File: config.mk
export PLATFORM = ihp-sg13g2
export DESIGN_NAME = mv_sum_5x5_feeder
export DESIGN_NICKNAME = d
export VERILOG_FILES = /design/src/rtl/mv_sum_5x5_feeder.sv
export SDC_FILE = /design/constraint.sdc
export NUM_CORES = 1
export LEC_CHECK = 0
export ABC_CLOCK_PERIOD_IN_PS = 2700
export BUFFER_PORTS_ARGS = -buffer_cell sg13g2_buf_4
export CAP_MARGIN = 20
export CORE_UTILIZATION = 54
export CTS_BUF_LIST = sg13g2_buf_16
export CTS_CLUSTER_SIZE = 5
export DETAILED_ROUTE_END_ITERATION = 12
export GPL_TIMING_DRIVEN = 1
export PLACE_DENSITY_LB_ADDON = 0.3
export SYNTH_ARGS = -nofsm -noshare
export SYNTH_HDL_FRONTEND = slang
export SYNTH_SLANG_ARGS = --single-unit
File: constraint.sdc
create_clock -name iClk -period 2.7 [get_ports iClk]
set_input_delay 0.675 -clock iClk [delete_from_list [all_inputs] [get_ports iClk]]
set_output_delay 0.675 -clock iClk [all_outputs]
set_load 0.02 [all_outputs]
File: src/rtl/mv_sum_5x5_feeder.sv
// mv_sum_5x5_feeder: raster-to-line-FIFO cascade sequencer and window-sum capture; MV_FEED_ZERO_PAD_EN adds zero bottom padding rows
module mv_sum_5x5_feeder #(
  parameter int DATA_W   = 32,
  parameter int ROW_LEN  = 80,
  parameter int NUM_ROWS = 60,
  parameter int LINES    = 5
) (
  input  logic              iClk,
  input  logic              iReset_n,
  input  logic              iStart,
  input  logic              iPix_valid,
  input  logic [DATA_W-1:0] iPix_data,
  output logic              oPix_ready,
  output logic              oCore_run,
  output logic [LINES-1:0]  oCore_rdreq,
  output logic [LINES-1:0]  oCore_wrreq,
  output logic [DATA_W-1:0] oCore_data,
  input  logic [LINES-1:0]  iCore_full,
  input  logic              iCore_finish,
  input  logic [DATA_W-1:0] iCore_sum,
  output logic              oSum_valid,
  output logic [DATA_W-1:0] oSum_data,
  output logic [6:0]        oSum_row,
  output logic [6:0]        oSum_col,
  output logic              oBusy,
  output logic              oDone
);
  localparam int FW = $clog2(LINES + 1);
`ifdef MV_FEED_ZERO_PAD_EN
  localparam bit PAD_EN = 1'b1;
`else
  localparam bit PAD_EN = 1'b0;
`endif
  typedef enum logic [2:0] {IDLE, CLEAR, STREAM, FLUSH, DONE} state_t;
  state_t            state_q;
  logic [6:0]        row_q, col_q;
  logic [FW-1:0]     fcnt_q;
  logic              pos_v_q;
  logic [6:0]        pos_r_q, pos_c_q;
  logic              sum_v_q;
  logic [DATA_W-1:0] sum_d_q;
  logic [6:0]        sum_r_q, sum_c_q;
  logic [LINES-1:0]  wr_pat, rd_pat;
  logic              pad, feed, stall, acc, last_col, last_row, cap;
  assign wr_pat[0] = 1'b1;
  for (genvar k = 0; k < LINES - 1; k++) begin : g_pat
    assign wr_pat[k+1] = row_q > 7'(k);
    assign rd_pat[k]   = row_q > 7'(k);
  end
  assign rd_pat[LINES-1] = row_q >= 7'(LINES);
  // Zero rows are pushed through the cascade after the last real row when padding is built in.
  assign pad      = PAD_EN && state_q == FLUSH && row_q < 7'(NUM_ROWS + LINES - 1);
  assign feed     = (state_q == STREAM && iPix_valid) || pad;
  assign stall    = |(wr_pat & iCore_full & ~rd_pat);
  assign acc      = feed && !stall;
  assign last_col = col_q == 7'(ROW_LEN - 1);
  assign last_row = row_q == 7'(NUM_ROWS - 1);
  assign cap      = iCore_finish && pos_v_q && pos_r_q >= 7'(LINES - 1) && pos_c_q >= 7'(LINES - 1);
  assign oPix_ready  = state_q == STREAM && !stall;
  assign oCore_wrreq = acc ? wr_pat : '0;
  assign oCore_rdreq = acc ? rd_pat : '0;
  assign oCore_data  = (acc && state_q == STREAM) ? iPix_data : '0;
  assign oCore_run   = state_q == STREAM || state_q == FLUSH;
  assign oBusy       = state_q == CLEAR || state_q == STREAM || state_q == FLUSH;
  assign oDone       = state_q == DONE;
  assign oSum_valid  = sum_v_q;
  assign oSum_data   = sum_d_q;
  assign oSum_row    = sum_r_q;
  assign oSum_col    = sum_c_q;
  // Frame sequencing and raster position of the pixel currently offered to the cascade.
  always_ff @(posedge iClk)
    if (!iReset_n) begin
      state_q <= IDLE;
      row_q   <= '0;
      col_q   <= '0;
      fcnt_q  <= '0;
    end else begin
      if (acc) begin
        col_q <= last_col ? '0 : col_q + 7'd1;
        if (last_col && (PAD_EN || !last_row)) row_q <= row_q + 7'd1;
      end
      case (state_q)
        IDLE, DONE: if (iStart) state_q <= CLEAR;
        CLEAR: begin
          state_q <= STREAM;
          row_q   <= '0;
          col_q   <= '0;
          fcnt_q  <= '0;
        end
        STREAM: if (acc && last_col && last_row) state_q <= FLUSH;
        FLUSH: if (!pad) begin
          fcnt_q <= fcnt_q + FW'(1);
          if (fcnt_q == FW'(LINES - 1)) state_q <= DONE;
        end
        default: state_q <= IDLE;
      endcase
    end
  // Position follows the core's one-cycle sum latency, then complete windows are registered out.
  always_ff @(posedge iClk)
    if (!iReset_n) begin
      pos_v_q <= 1'b0;
      pos_r_q <= '0;
      pos_c_q <= '0;
      sum_v_q <= 1'b0;
      sum_d_q <= '0;
      sum_r_q <= '0;
      sum_c_q <= '0;
    end else begin
      pos_v_q <= acc;
      pos_r_q <= row_q;
      pos_c_q <= col_q;
      sum_v_q <= cap;
      sum_d_q <= cap ? iCore_sum : sum_d_q;
      sum_r_q <= cap ? pos_r_q : sum_r_q;
      sum_c_q <= cap ? pos_c_q : sum_c_q;
    end
endmodule

==> Word-level counts from Yosys, hierarchy flattened <==
Cells that the tools add are included.
{ "totals": {"ff_bits": 82, "inputBits": 74, "output_inout_bits": 93, "word_cells": 66} }
{ "op_classes": {"addsub": 3, "order_cmp": 7, "eq_ne": 10, "n_mux": 9, "bitwise": 4, "reduce_logical": 22} }
{ "op_table": {"columns": ["operator", "n"], "rows": [
  ["$mux 32", 1],
  ["$ge 7x3->1 const B", 3],
  ["$add 7x1->7 const B", 2],
  ["$gt 7x1->1 const B", 2],
  ["$gt 7x2->1 const B", 2],
  ["$pmux 3 s4", 1],
  ["$and 5x5->5", 2],
  ["$logic_and 1x1->1", 10],
  ["$mux 5", 2],
  ["$mux 3", 3],
  ["$eq 7x6->1 const B", 1],
  ["$eq 7x7->1 const B", 1],
  ["$mux 7", 1],
  ["$eq 3x2->1 const B", 2],
  ["$eq 3x3->1 const B", 2],
  ["$pmux 3 s2", 1],
  ["$not 5->5", 1],
  ["$reduce_or 5->1", 1],
  ["$ne 2x1->1 const B", 2],
  ["$reduce_or 2->1", 2],
  ["$add 3x1->3 const B", 1],
  ["$eq 3x1->1 const B", 1],
  ["$logic_not 3->1", 1],
  ["$logic_or 1x1->1", 3],
  ["6 further kinds", 7]
]} }

==> Depth between registers and ports, before layout <==
Gate-level depths: netlist (run 1).
{ "logic_depth": {"depth_word": 10, "depth_mapped": 9, "mapped_depth_nobuf": 7} }

==> Worst setup path before layout (run 1) <==
OpenSTA, ideal clock, no wires.
{ "synth_path": {"path_kind": "input port to output port", "from": "input iCore_full[0]", "to": "output oCore_wrreq[1]", "t_arrival_ns": 1.532, "path_slack_ns": 0.493, "cell_stages": 7, "path_cell_list": "mux2_1 -> a22oi_1 -> a21oi_2 -> or2_1 -> buf_2 -> a21oi_1 -> buf_1"} }
{ "synth_via": {"elab_chain_len": 6} }
{ "synth_rtl": {"columns": ["item", "line", "source"], "rows": [
  ["start: declaration", "18", "input logic [LINES-1:0] iCore_full,"],
  ["$and 5x5->5 (2 in series)", "54", "assign stall = |(wr_pat & iCore_full & ~rd_pat);"],
  ["$reduce_or 5->1", "54", null],
  ["$logic_not 1->1", "55", "assign acc = feed && !stall;"],
  ["$logic_and 1x1->1", "55", null],
  ["$mux 5", "60", "assign oCore_wrreq = acc ? wr_pat : '0;"],
  ["end: declaration", "16", "output logic [LINES-1:0] oCore_wrreq,"]
]} }
No other way between the ends.

==> Worst setup path in the final report (run 1) <==
{ "layout_path": {"from": "input iCore_full[0]", "to": "output oCore_data[1]"} }
{ "layout_via": {"elab_chain_len": 7} }
{ "layout_rtl": {"columns": ["item", "line", "source"], "rows": [
  ["$and 5x5->5 (2 in series)", "54", null],
  ["$reduce_or 5->1", "54", null],
  ["$logic_not 1->1", "55", null],
  ["$logic_and 1x1->1", "55", null],
  ["$logic_and 1x1->1", "62", "assign oCore_data = (acc && state_q == STREAM) ? iPix_data : '0;"],
  ["$mux 32", "62", null],
  ["end: declaration", "17", "output logic [DATA_W-1:0] oCore_data,"]
]} }
No other way between the ends.

==> results of run 1 <==
## worst reg2reg max path: cells and delay by family (launching register included)
| kind | cells | stage delay [ps] |
|---|---|---|
| AND/OR/NAND/NOR | 2 | 290 |
| multiplexers | 1 | 240 |
| AO/OA/AOI/OAI | 2 | 370 |
| buffers and inverters | 2 | 510 |
| flip-flops | 1 | 180 |
## synth_stat cells, types with 3 or more instances
cell type and instances:
sg13g2_buf_4 3, sg13g2_nor3_1 5, sg13g2_nor2_1 39, sg13g2_buf_2 4, sg13g2_or2_1 3, sg13g2_inv_1 11, sg13g2_dfrbpq_1 82, sg13g2_a22oi_1 3
sg13g2_nor2b_1 5, sg13g2_nand3_1 6, sg13g2_nand2_1 9, sg13g2_nand2b_1 5, sg13g2_and2_1 83, sg13g2_nand4_1 3, sg13g2_mux2_1 47, sg13g2_nor4_1 8
sg13g2_buf_8 5, sg13g2_buf_1 15, sg13g2_xnor2_1 10, sg13g2_o21ai_1 4, sg13g2_a21oi_1 12
## layout make-up
class	count	area (um^2)	area share, %
clock buffer	17	771	7.07
clock inverter	14	76.2	0.699
inverter	12	70.8	0.649
multi-input combinational	253	2780	25.5
sequential	82	4020	36.8
tie	82	595	5.46
timing repair buffer	192	2600	23.8
## through the flow
step	hold WS (ps)	setup slack, ps	area (um^2)	power [mW]	cells
2_1_floorplan	275	493	7770	1.71	456
3_3_place_gp	292	288	10100	1.79	621
3_5_place_dp	298	231	10100	1.79	621
4_1_cts	306	222	10900	3.12	652
5_1_grt	327	112	10900	3.19	652
6_report	303	228	10900	3.11	652
## worst paths after layout
kind / slack, ps / to / cells past startpoint / from
worst min register to register: 300 / pos_c_q[3] / 1 / col_q[3]
worst max register to register: 1010 / oSum_data[14] / 7 / pos_r_q[2]
worst min-delay path: 300 / pos_c_q[3] / 1 / col_q[3]
worst max-delay path: 230 / oCore_data[1] / 9 / iCore_full[0]
## registers in the layout (all words and copies together), names as in the netlist
| name | flops |
|---|---|
| oSum_data | 32 |
| col_q | 7 |
| oSum_col | 7 |
| oSum_row | 7 |
| pos_c_q | 7 |
| pos_r_q | 7 |
| row_q | 7 |
| fcnt_q | 3 |
| state_q | 3 |
| oSum_valid | 1 |
| pos_v_q | 1 |
## kinds of logic (layout without fill, tap and decap cells)
group | count (synthesis) | after routing
AND/OR/NAND/NOR | 172 | 172
buffers and inverters | 39 | 235
other | 1 | 82
XOR/XNOR | 12 | 12
flip-flops | 82 | 82
multiplexers | 47 | 47
AO/OA/AOI/OAI | 22 | 22
## metal layers
| metal | vias up | GRT usage, % | wire length, um |
|---|---|---|---|
| Metal3 | 57 | 14.7 | 6840 |
| Metal5 | - | 0 | 0 |
| Metal2 | 1464 | 27.5 | 9500 |
| Metal1 | 1765 | - | - |
| Metal4 | 0 | 0 | 251 |
## power by group through the flow
| stage | combinational, mW | clock, mW | sequential (mW) |
|---|---|---|---|
| 2_1_floorplan | 0.0485 | 0 | 1.67 |
| 3_3_place_gp | 0.123 | 0 | 1.67 |
| 3_5_place_dp | 0.125 | 0 | 1.67 |
| 4_1_cts | 0.127 | 1.34 | 1.65 |
| 5_1_grt | 0.143 | 1.39 | 1.65 |
| 6_report | 0.131 | 1.32 | 1.65 |
==> key figures, run 1 <==
Synth
  – Area share of and/or/nand/nor cells after synthesis: a little over a fifth
  – Cell accounting for the most synthesized area: sg13g2_dfrbpq_1
  – Sequential fraction of the synthesis area: 56.0%
  – Top flip-flop cell by instance count after synthesis: sg13g2_dfrbpq_1
  – Cell types with the largest area share after synthesis: sg13g2_dfrbpq_1, sg13g2_mux2_1, sg13g2_and2_1
  – Number of synthesized register bits: 82
  – Synth top area share: 56.0%
  – Dominant combinational cell family by area after synthesis: simple AND/OR/NAND/NOR gates
  – Complex-gate fraction of the synthesized area: 3.03%
  – Share of cell area taken by muxes after synthesis: 11.9%
  – Number of distinct standard cells referenced by the synthesized netlist: 31
  – Mean instance size in the synthesized netlist: 19.1 um^2
  – Xor-xnor portion of the synthesized cell area: about 2.4%
  – Area of the mapped netlist: about 7000 um^2
  – Cells after synthesis: 375
  – Yosys warning total: 1

STA
  – Number of pins with negative max-slew slack in the final report: 0
  – Max frequency: 0.405 GHz
  – Slew margin rel.: 85.7%
  – Final worst path period need: 2470 ps
  – Accumulated negative setup slack: 0 ps
  – Setup repair after global routing missed its margin: no
  – Max-fanout violation count: 1
  – Clock skew: roughly 5.5 ps
  – Part of the cycle the worst path needs: 91.6%
  – Fin. Hold Viols: 0
  – Endpoints failing setup: 0
  – Transition time of the tightest slew-check pin: 358 ps

CTS
  – Sink count of the clock tree: 82
  – Clock tree from TritonCTS: built
  – Clk Latency, worst-skew pair: around 210 ps
  – Maximum root-to-sink buffer count: 2
  – Cts-stage hold buffer count: 0
  – Setup Buffers After CTS: 0
  – Clock input transition at the sequential cells of the worst setup and hold paths: 20 ps
  – Master cell of the clock root buffer: sg13g2_buf_16
  – H-Tree Depth: 4
  – Clock buffers created by TritonCTS: 17
  – Resized Gates After CTS: 0

Power and ir drop
  – Clock network power share: between 40 and 50%
  – Reported net switching power: around 0.46 mW
  – Switching part of the total: ~15%
  – Fraction of power consumed by sequential logic: 53.2%
  – Combinational cell fraction of total power: under 10%
  – Lkg Pwr: 248 nW
  – Power density relative to cell area: 285 nW/um^2
  – Internal power: 2.65 mW
  – Worst VDD drop: roughly 5700 uV

Die
  – Number of rows in the core area: 30
  – Effective utilization at floorplan: 55.2%
  – Die Footprint: roughly 23000 um^2
  – Ports placed on the boundary: 167
  – Number of tap instances: 0
  – CORE AREA: between 10000 and 15000 um^2
  – Horizontal die dimension: 150 um
  – Height of the die: between 150 and 200 um

Finish
  – Ant. Diodes: 0
  – Net count reported at finish: 714
  – Commonest non-fill, non-tap cell in the layout: sg13g2_buf_4
  – Share of the core filled with cells in the final layout: 83.8%
  – Fraction of layout instances using a drive strength above 1: 29.0%
  – Layout overhead on the synthesized area: 51.9%
  – Number of fillers in the final layout: a little over 400
  – Top library cells by usage in the layout, fill and taps aside: sg13g2_buf_4, sg13g2_and2_1, sg13g2_dfrbpq_1, sg13g2_tiehi, sg13g2_mux2_1

Route
  – Wire length per cell: 25.5 um
  – DRT Wirelength: roughly 17000 um
  – Iter 0 DRT Violations: 189
  – Drt first pass iters: 5
  – Vias after detailed routing: 3286
  – Post-route DRC violation count: 0
  – Antenna violation net count after detailed routing: 0
  – Post-DR vias/cell: between 5 and 6

Run status
  – Failing checks: fanout limit
  – Outcome: complete, but fails checks

Critical path
  – Worst-path fanout max: 8
  – WP data required: 2030 ps
  – Startpoint type of the worst setup path: input pin
  – Critical path, cell by cell: buf_4 > mux2_1 > a22oi_1 > a21oi_2 > or2_1 > inv_4 > buf_1 > and2_1 > buf_4
  – Arrival time of data at the critical path endpoint: 1800 ps
  – Most numerous cell on the critical path: sg13g2_buf_4
  – Delay of the slowest cell on the worst path: 230 ps
  – Setup Crit Path Kind: in2out
  – Crit path capture type: primary output
  – Max stage delay cell, worst path: sg13g2_or2_1
  – Number of buffer and inverter instances along the worst setup path: 4
  – CP top delay family: buffers and inverters

GRT
  – Initial antenna violation count: 0
  – Largest net degree at the start of global routing: 17
  – Wire length of the first global-routing pass: between 20000 and 30000 um
  – GRT Util Overall: 10.2%
  – GRT Residual Overflow: 0
  – Vias in the first global route: about 3500

Place
  – I/O Buffers: 166
  – Final Wtd Congestion: between 0.6 and 0.7
  – Dpl hpwl: 12600 um

Run
  – Max-cap violation count: 0

Worst hold path
  – Tightest Hold Check Type: reg2reg
(Power assumes the default switching activity.)
==> run 2: changes to the inputs <==
--- a/config.mk
+++ b/config.mk
@@ -13,6 +13,7 @@
 export CTS_CLUSTER_SIZE = 5
 export DETAILED_ROUTE_END_ITERATION = 12
 export GPL_TIMING_DRIVEN = 1
+export MAX_ROUTING_LAYER = Metal4
 export PLACE_DENSITY_LB_ADDON = 0.3
 export SYNTH_ARGS = -nofsm -noshare
 export SYNTH_HDL_FRONTEND = slang
==> run 2 against run 1 <==
Against the previous run: the run still ends with fanout limit unresolved; register-to-register slack gained 20 ps; largest power group unchanged; power is essentially flat; routed wire length is essentially flat; critical endpoint unchanged.
==> key figures, run 2 (synthesized netlist as in run 1, its figures left out) <==
Finish
  – Fraction of layout instances using a drive strength above 1: ~29%
  – Net count reported at finish: 714
  – Number of fillers in the final layout: 405
  – Flip-flop count of the largest register, all copies and words added: 32
  – Ant. Diodes: 0
  – Layout overhead on the synthesized area: 51.9%
  – Commonest non-fill, non-tap cell in the layout: sg13g2_buf_4
  – Top library cells by usage in the layout, fill and taps aside: sg13g2_buf_4, sg13g2_and2_1, sg13g2_dfrbpq_1, sg13g2_tiehi, sg13g2_mux2_1

Power and ir drop
  – Lkg Pwr: 248 nW
  – Power density relative to cell area: 285 nW/um^2
  – Post-layout power: 3.11 mW
  – Worst VDD drop: 5700 uV

Die
  – Die Footprint: 22600 um^2
  – Effective utilization at floorplan: 55.2%
  – Number of tap instances: 0
  – Number of rows in the core area: 30
  – CORE AREA: 13000 um^2
  – Ports placed on the boundary: 167
  – Height of the die: 150 um
  – Horizontal die dimension: 150 um

Critical path
  – Crit path capture type: primary output
  – WP data required: 2030 ps
  – Startpoint type of the worst setup path: input pin
  – Crit Reg-Reg Startpoint: pos_r_q[2]
  – Delay of the slowest cell on the worst path: 230 ps
  – Max stage delay cell, worst path: sg13g2_or2_1
  – Most numerous cell on the critical path: sg13g2_buf_4
  – Number of buffer and inverter instances along the worst setup path: 4
  – CP top delay family: buffers and inverters
  – Arrival time of data at the critical path endpoint: 1810 ps
  – Worst-path fanout max: 8
  – Critical path, cell by cell: buf_4 > mux2_1 > a22oi_1 > a21oi_2 > or2_1 > inv_4 > buf_1 > and2_1 > buf_4
  – Setup Crit Path Kind: in2out
  – Worst setup path start: iCore_full[0]

Route
  – Post-DR vias/cell: 5.08
  – Antenna violation net count after detailed routing: 0
  – Vias after detailed routing: ~3300
  – Drt first pass iters: 4
  – DRT Wirelength: 16600 um
  – Wire length per cell: 25.4 um
  – Post-route DRC violation count: 0
  – Iter 0 DRT Violations: around 260

STA
  – Number of pins with negative max-slew slack in the final report: 0
  – Max-fanout violation count: 1
  – Accumulated negative setup slack: 0 ps
  – Fin. Hold Viols: 0
  – Part of the cycle the worst path needs: 91.9%
  – Setup repair after global routing missed its margin: no
  – Slew margin rel.: a little under nine tenths
  – Clock skew: 7.44 ps
  – Endpoints failing setup: 0
  – Max frequency: 0.403 GHz
  – Transition time of the tightest slew-check pin: 363 ps
  – Final worst path period need: between 2000 and 2500 ps

Run
  – Max-cap violation count: 0

CTS
  – H-Tree Depth: 4
  – Clock input transition at the sequential cells of the worst setup and hold paths: 20 ps
  – Sink count of the clock tree: approximately 80
  – Cts-stage hold buffer count: 0
  – Maximum root-to-sink buffer count: 2
  – Setup Buffers After CTS: 0
  – Resized Gates After CTS: 0
  – Master cell of the clock root buffer: sg13g2_buf_16
  – Clock tree from TritonCTS: built
  – Clk Latency, worst-skew pair: 210 ps
  – Clock buffers created by TritonCTS: 17

GRT
  – GRT Residual Overflow: 0
  – Initial antenna violation count: 0
  – Largest net degree at the start of global routing: 17
  – Wire length of the first global-routing pass: 25500 um
  – GRT Util Overall: between 10 and 15%
  – Vias in the first global route: around 3500

Run status
  – Failing checks: fanout limit
  – Outcome: complete, but fails checks

Worst hold path
  – Tightest Hold Check Type: reg2reg
  – Worst hold path startpoint: col_q[3]

Place
  – I/O Buffers: 166
  – Dpl hpwl: approximately 13000 um
  – Final Wtd Congestion: 0.771
==> run 2: cell type report <==
class	count	area (um^2)	share of cell area, %
Sequential cell	82	4020	36.8
Multi-Input combinational cell	253	2780	25.5
Timing Repair Buffer	192	2600	23.8
Clock buffer	17	771	7.07
Tie cell	82	595	5.46
Clock inverter	14	76.2	0.699
Inverter	12	70.8	0.649
==> run 2: routing by layer <==
layer | global-route usage (%) | wire (um) | up-vias
Metal1 | - | - | 1762
Metal2 | 27.5 | 9500 | 1494
Metal3 | 14.7 | 6890 | 53
Metal4 | 0 | 192 | 0
Metal5 | - | 0 | -
==> run 2: power by group <==
part,switching [mW],internal [mW]
sequential,0.00272,1.65
combinational,0.0594,0.0715
clock,0.400,0.923
==> run 2: worst reg2reg max path: stages (launching register included) <==
cell	delay, ps
sg13g2_dfrbpq_1	180
sg13g2_nor4_1	200
sg13g2_a21oi_1	160
sg13g2_o21ai_1	190
sg13g2_buf_2	250
sg13g2_buf_1	250
sg13g2_mux2_1	240
sg13g2_and2_1	90
==> run 2: stage by stage <==
stage                     cell area, um^2  setup WS, ps  hold slack [ps]  utilization [%]  instances
after floorplan                      7770           493              275                -        456
after global placement              10100           288              292             77.3        621
after detailed placement            10100           231              298             77.3        621
after CTS                           10900           222              306             83.8        652
after global routing                10900           112              321             83.8        652
final                               10900           219              306             83.8        652
==> run 2: final timing paths <==
path | endpoint | cells after the start | slack, ps
max | oCore_data[1] | 9 | 220
min | pos_c_q[3] | 1 | 310
max reg2reg | oSum_data[14] | 7 | 1030
min reg2reg | pos_c_q[3] | 1 | 310
==> run 3: changes to the inputs <==
--- a/config.mk
+++ b/config.mk
@@ -9,7 +9,6 @@
 export BUFFER_PORTS_ARGS = -buffer_cell sg13g2_buf_4
 export CAP_MARGIN = 20
 export CORE_UTILIZATION = 54
-export CTS_BUF_LIST = sg13g2_buf_16
 export CTS_CLUSTER_SIZE = 5
 export DETAILED_ROUTE_END_ITERATION = 12
 export GPL_TIMING_DRIVEN = 1
==> run 3 against run 2 <==
Against the previous run: the run still ends with fanout limit unresolved; largest power group unchanged; global-route usage down 1.2 points; setup slack got worse by 15 ps; design area decreased by 3.5%.
==> key figures, run 3 (synthesized netlist as in run 1, its figures left out) <==
Run status
  – Outcome: complete, but fails checks
  – Failing checks: fanout limit

Finish
  – Top library cells by usage in the layout, fill and taps aside: sg13g2_buf_4, sg13g2_and2_1, sg13g2_dfrbpq_1, sg13g2_tiehi, sg13g2_mux2_1
  – Net count reported at finish: 714
  – Flip-flop count of the largest register, all copies and words added: 32
  – Ant. Diodes: 0
  – Layout overhead on the synthesized area: 46.7%
  – Fraction of layout instances using a drive strength above 1: 29.0%
  – Commonest non-fill, non-tap cell in the layout: sg13g2_buf_4
  – Number of fillers in the final layout: around 460
  – Sequential standard cell area: 4020 um^2
  – Multi-input gate area in the final layout: 2780 um^2

Die
  – CORE AREA: 13000 um^2
  – Height of the die: 150 um
  – Number of tap instances: 0
  – Ports placed on the boundary: between 150 and 200
  – Number of rows in the core area: 30
  – Die Footprint: 22600 um^2
  – Horizontal die dimension: around 150 um
  – Effective utilization at floorplan: 55.2%

Critical path
  – Crit path capture type: primary output
  – R2R cell count: 7
  – Arrival time of data at the critical path endpoint: 1820 ps
  – R2R Setup Slk: 1050 ps
  – Setup Crit Path Kind: reg2out
  – Worst-path fanout max: 8
  – Startpoint type of the worst setup path: flop
  – WP data required: slightly above 2000 ps

CTS
  – H-Tree Depth: 4
  – Maximum root-to-sink buffer count: 2
  – Clock input transition at the sequential cells of the worst setup and hold paths: about 40 ps
  – Cts-stage hold buffer count: 0
  – Setup Buffers After CTS: 0
  – Clock buffers created by TritonCTS: 17
  – Clock tree from TritonCTS: built
  – Sink count of the clock tree: 82
  – Master cell of the clock root buffer: sg13g2_buf_4
  – Clk Latency, worst-skew pair: 330 ps
  – Resized Gates After CTS: 0

Route
  – DRT Wirelength: 15200 um
  – Post-DR vias/cell: 4.85
  – Detailed-routed wire length on Metal3: between 6000 and 7000 um
  – Detailed-routing wirelength on Metal2: 8640 um
  – Wire length on Metal4: 229 um
  – Antenna violation net count after detailed routing: 0
  – Iter 0 DRT Violations: between 150 and 200
  – Drt first pass iters: 4
  – Vias after detailed routing: 3165
  – Highest routed metal layer: Metal4
  – Wire length per cell: around 23 um
  – Post-route DRC violation count: 0

Place
  – I/O Buffers: 166
  – Dpl hpwl: around 13000 um
  – Final Wtd Congestion: 0.771

Power and ir drop
  – Reported net switching power: 0.386 mW
  – Fraction of power consumed by sequential logic: 64.3%
  – Post-layout power: 2.57 mW
  – Internal power: 2.18 mW
  – Clock network power share: between 30% and 40%
  – Power density relative to cell area: roughly 240 nW/um^2
  – Worst VDD drop: 3180 uV
  – Lkg Pwr: 254 nW
  – Switching part of the total: between 15 and 20%
  – Combinational cell fraction of total power: 5.0%

STA
  – Final worst path period need: 2500 ps
  – Accumulated negative setup slack: 0 ps
  – Transition time of the tightest slew-check pin: 366 ps
  – Max-fanout violation count: 1
  – Part of the cycle the worst path needs: 92.4%
  – Clock skew: 6.93 ps
  – Endpoints failing setup: 0
  – Slew margin rel.: 85.4%
  – Fin. Hold Viols: 0
  – Max frequency: roughly 0.40 GHz
  – Setup repair after global routing missed its margin: no
  – Number of pins with negative max-slew slack in the final report: 0

GRT
  – GRT Residual Overflow: 0
  – Vias in the first global route: 3364
  – Initial antenna violation count: 0
  – GRT Util Overall: between 10% and 20%
  – Largest net degree at the start of global routing: 17
  – Wire length of the first global-routing pass: 23600 um

Worst hold path
  – Hold Crit Depth: 1
  – Tightest Hold Check Type: reg2reg

Run
  – Max-cap violation count: 0
run 3: cell types whose count changed in the layout (fill, tap and decap cells not counted):
cell and change:
sg13g2_buf_16 -17, sg13g2_buf_4 +1, sg13g2_buf_8 +16
run 3: layout make-up:
type | instances | area share [%]
clock buffers | 17 | 3.72
clock inverters | 14 | 0.724
inverters | 12 | 0.672
multi-input cells | 253 | 26.4
flip-flops and latches | 82 | 38.2
tie cells | 82 | 5.65
repair buffers | 192 | 24.7
run 3: critical path, cell delays in order (launching register included):
cell             delay, ps
sg13g2_dfrbpq_1        230
sg13g2_nor2b_2         140
sg13g2_nor2b_1         190
sg13g2_nand2_1         220
sg13g2_or2_1           240
sg13g2_inv_4            70
sg13g2_buf_1           150
sg13g2_and2_1          130
sg13g2_buf_4           110
run 3: stage by stage:
stage	setup slack, ps	instance area [um^2]	utilization, %	instances	hold WS, ps
floorplan	493	7770	-	456	275
global placement	288	10100	77.3	621	292
detailed placement	231	10100	77.3	621	298
CTS	189	10500	80.9	652	310
global route	39.9	10500	80.9	652	326
finish	204	10500	80.9	652	312
run 3: metal layers:
metal	vias to the layer above	GRT usage (%)
Metal1	1756	-
Metal2	1362	24.8
Metal3	47	13.8
Metal5	-	-
Metal4	0	0
run 3: final timing paths:
check,startpoint,endpoint
max reg2reg,pos_r_q[3],oSum_data[25]
min reg2reg,col_q[3],pos_c_q[3]
min,col_q[3],pos_c_q[3]
max,state_q[1],oCore_data[1]
run 3: power by group through the flow:
stage	Combinational [mW]	Sequential [mW]	Clock, mW
after floorplan	0.0485	1.67	0
after global placement	0.123	1.67	0
after detailed placement	0.125	1.67	0
after CTS	0.126	1.65	0.802
after global routing	0.139	1.65	0.857
final	0.128	1.65	0.788
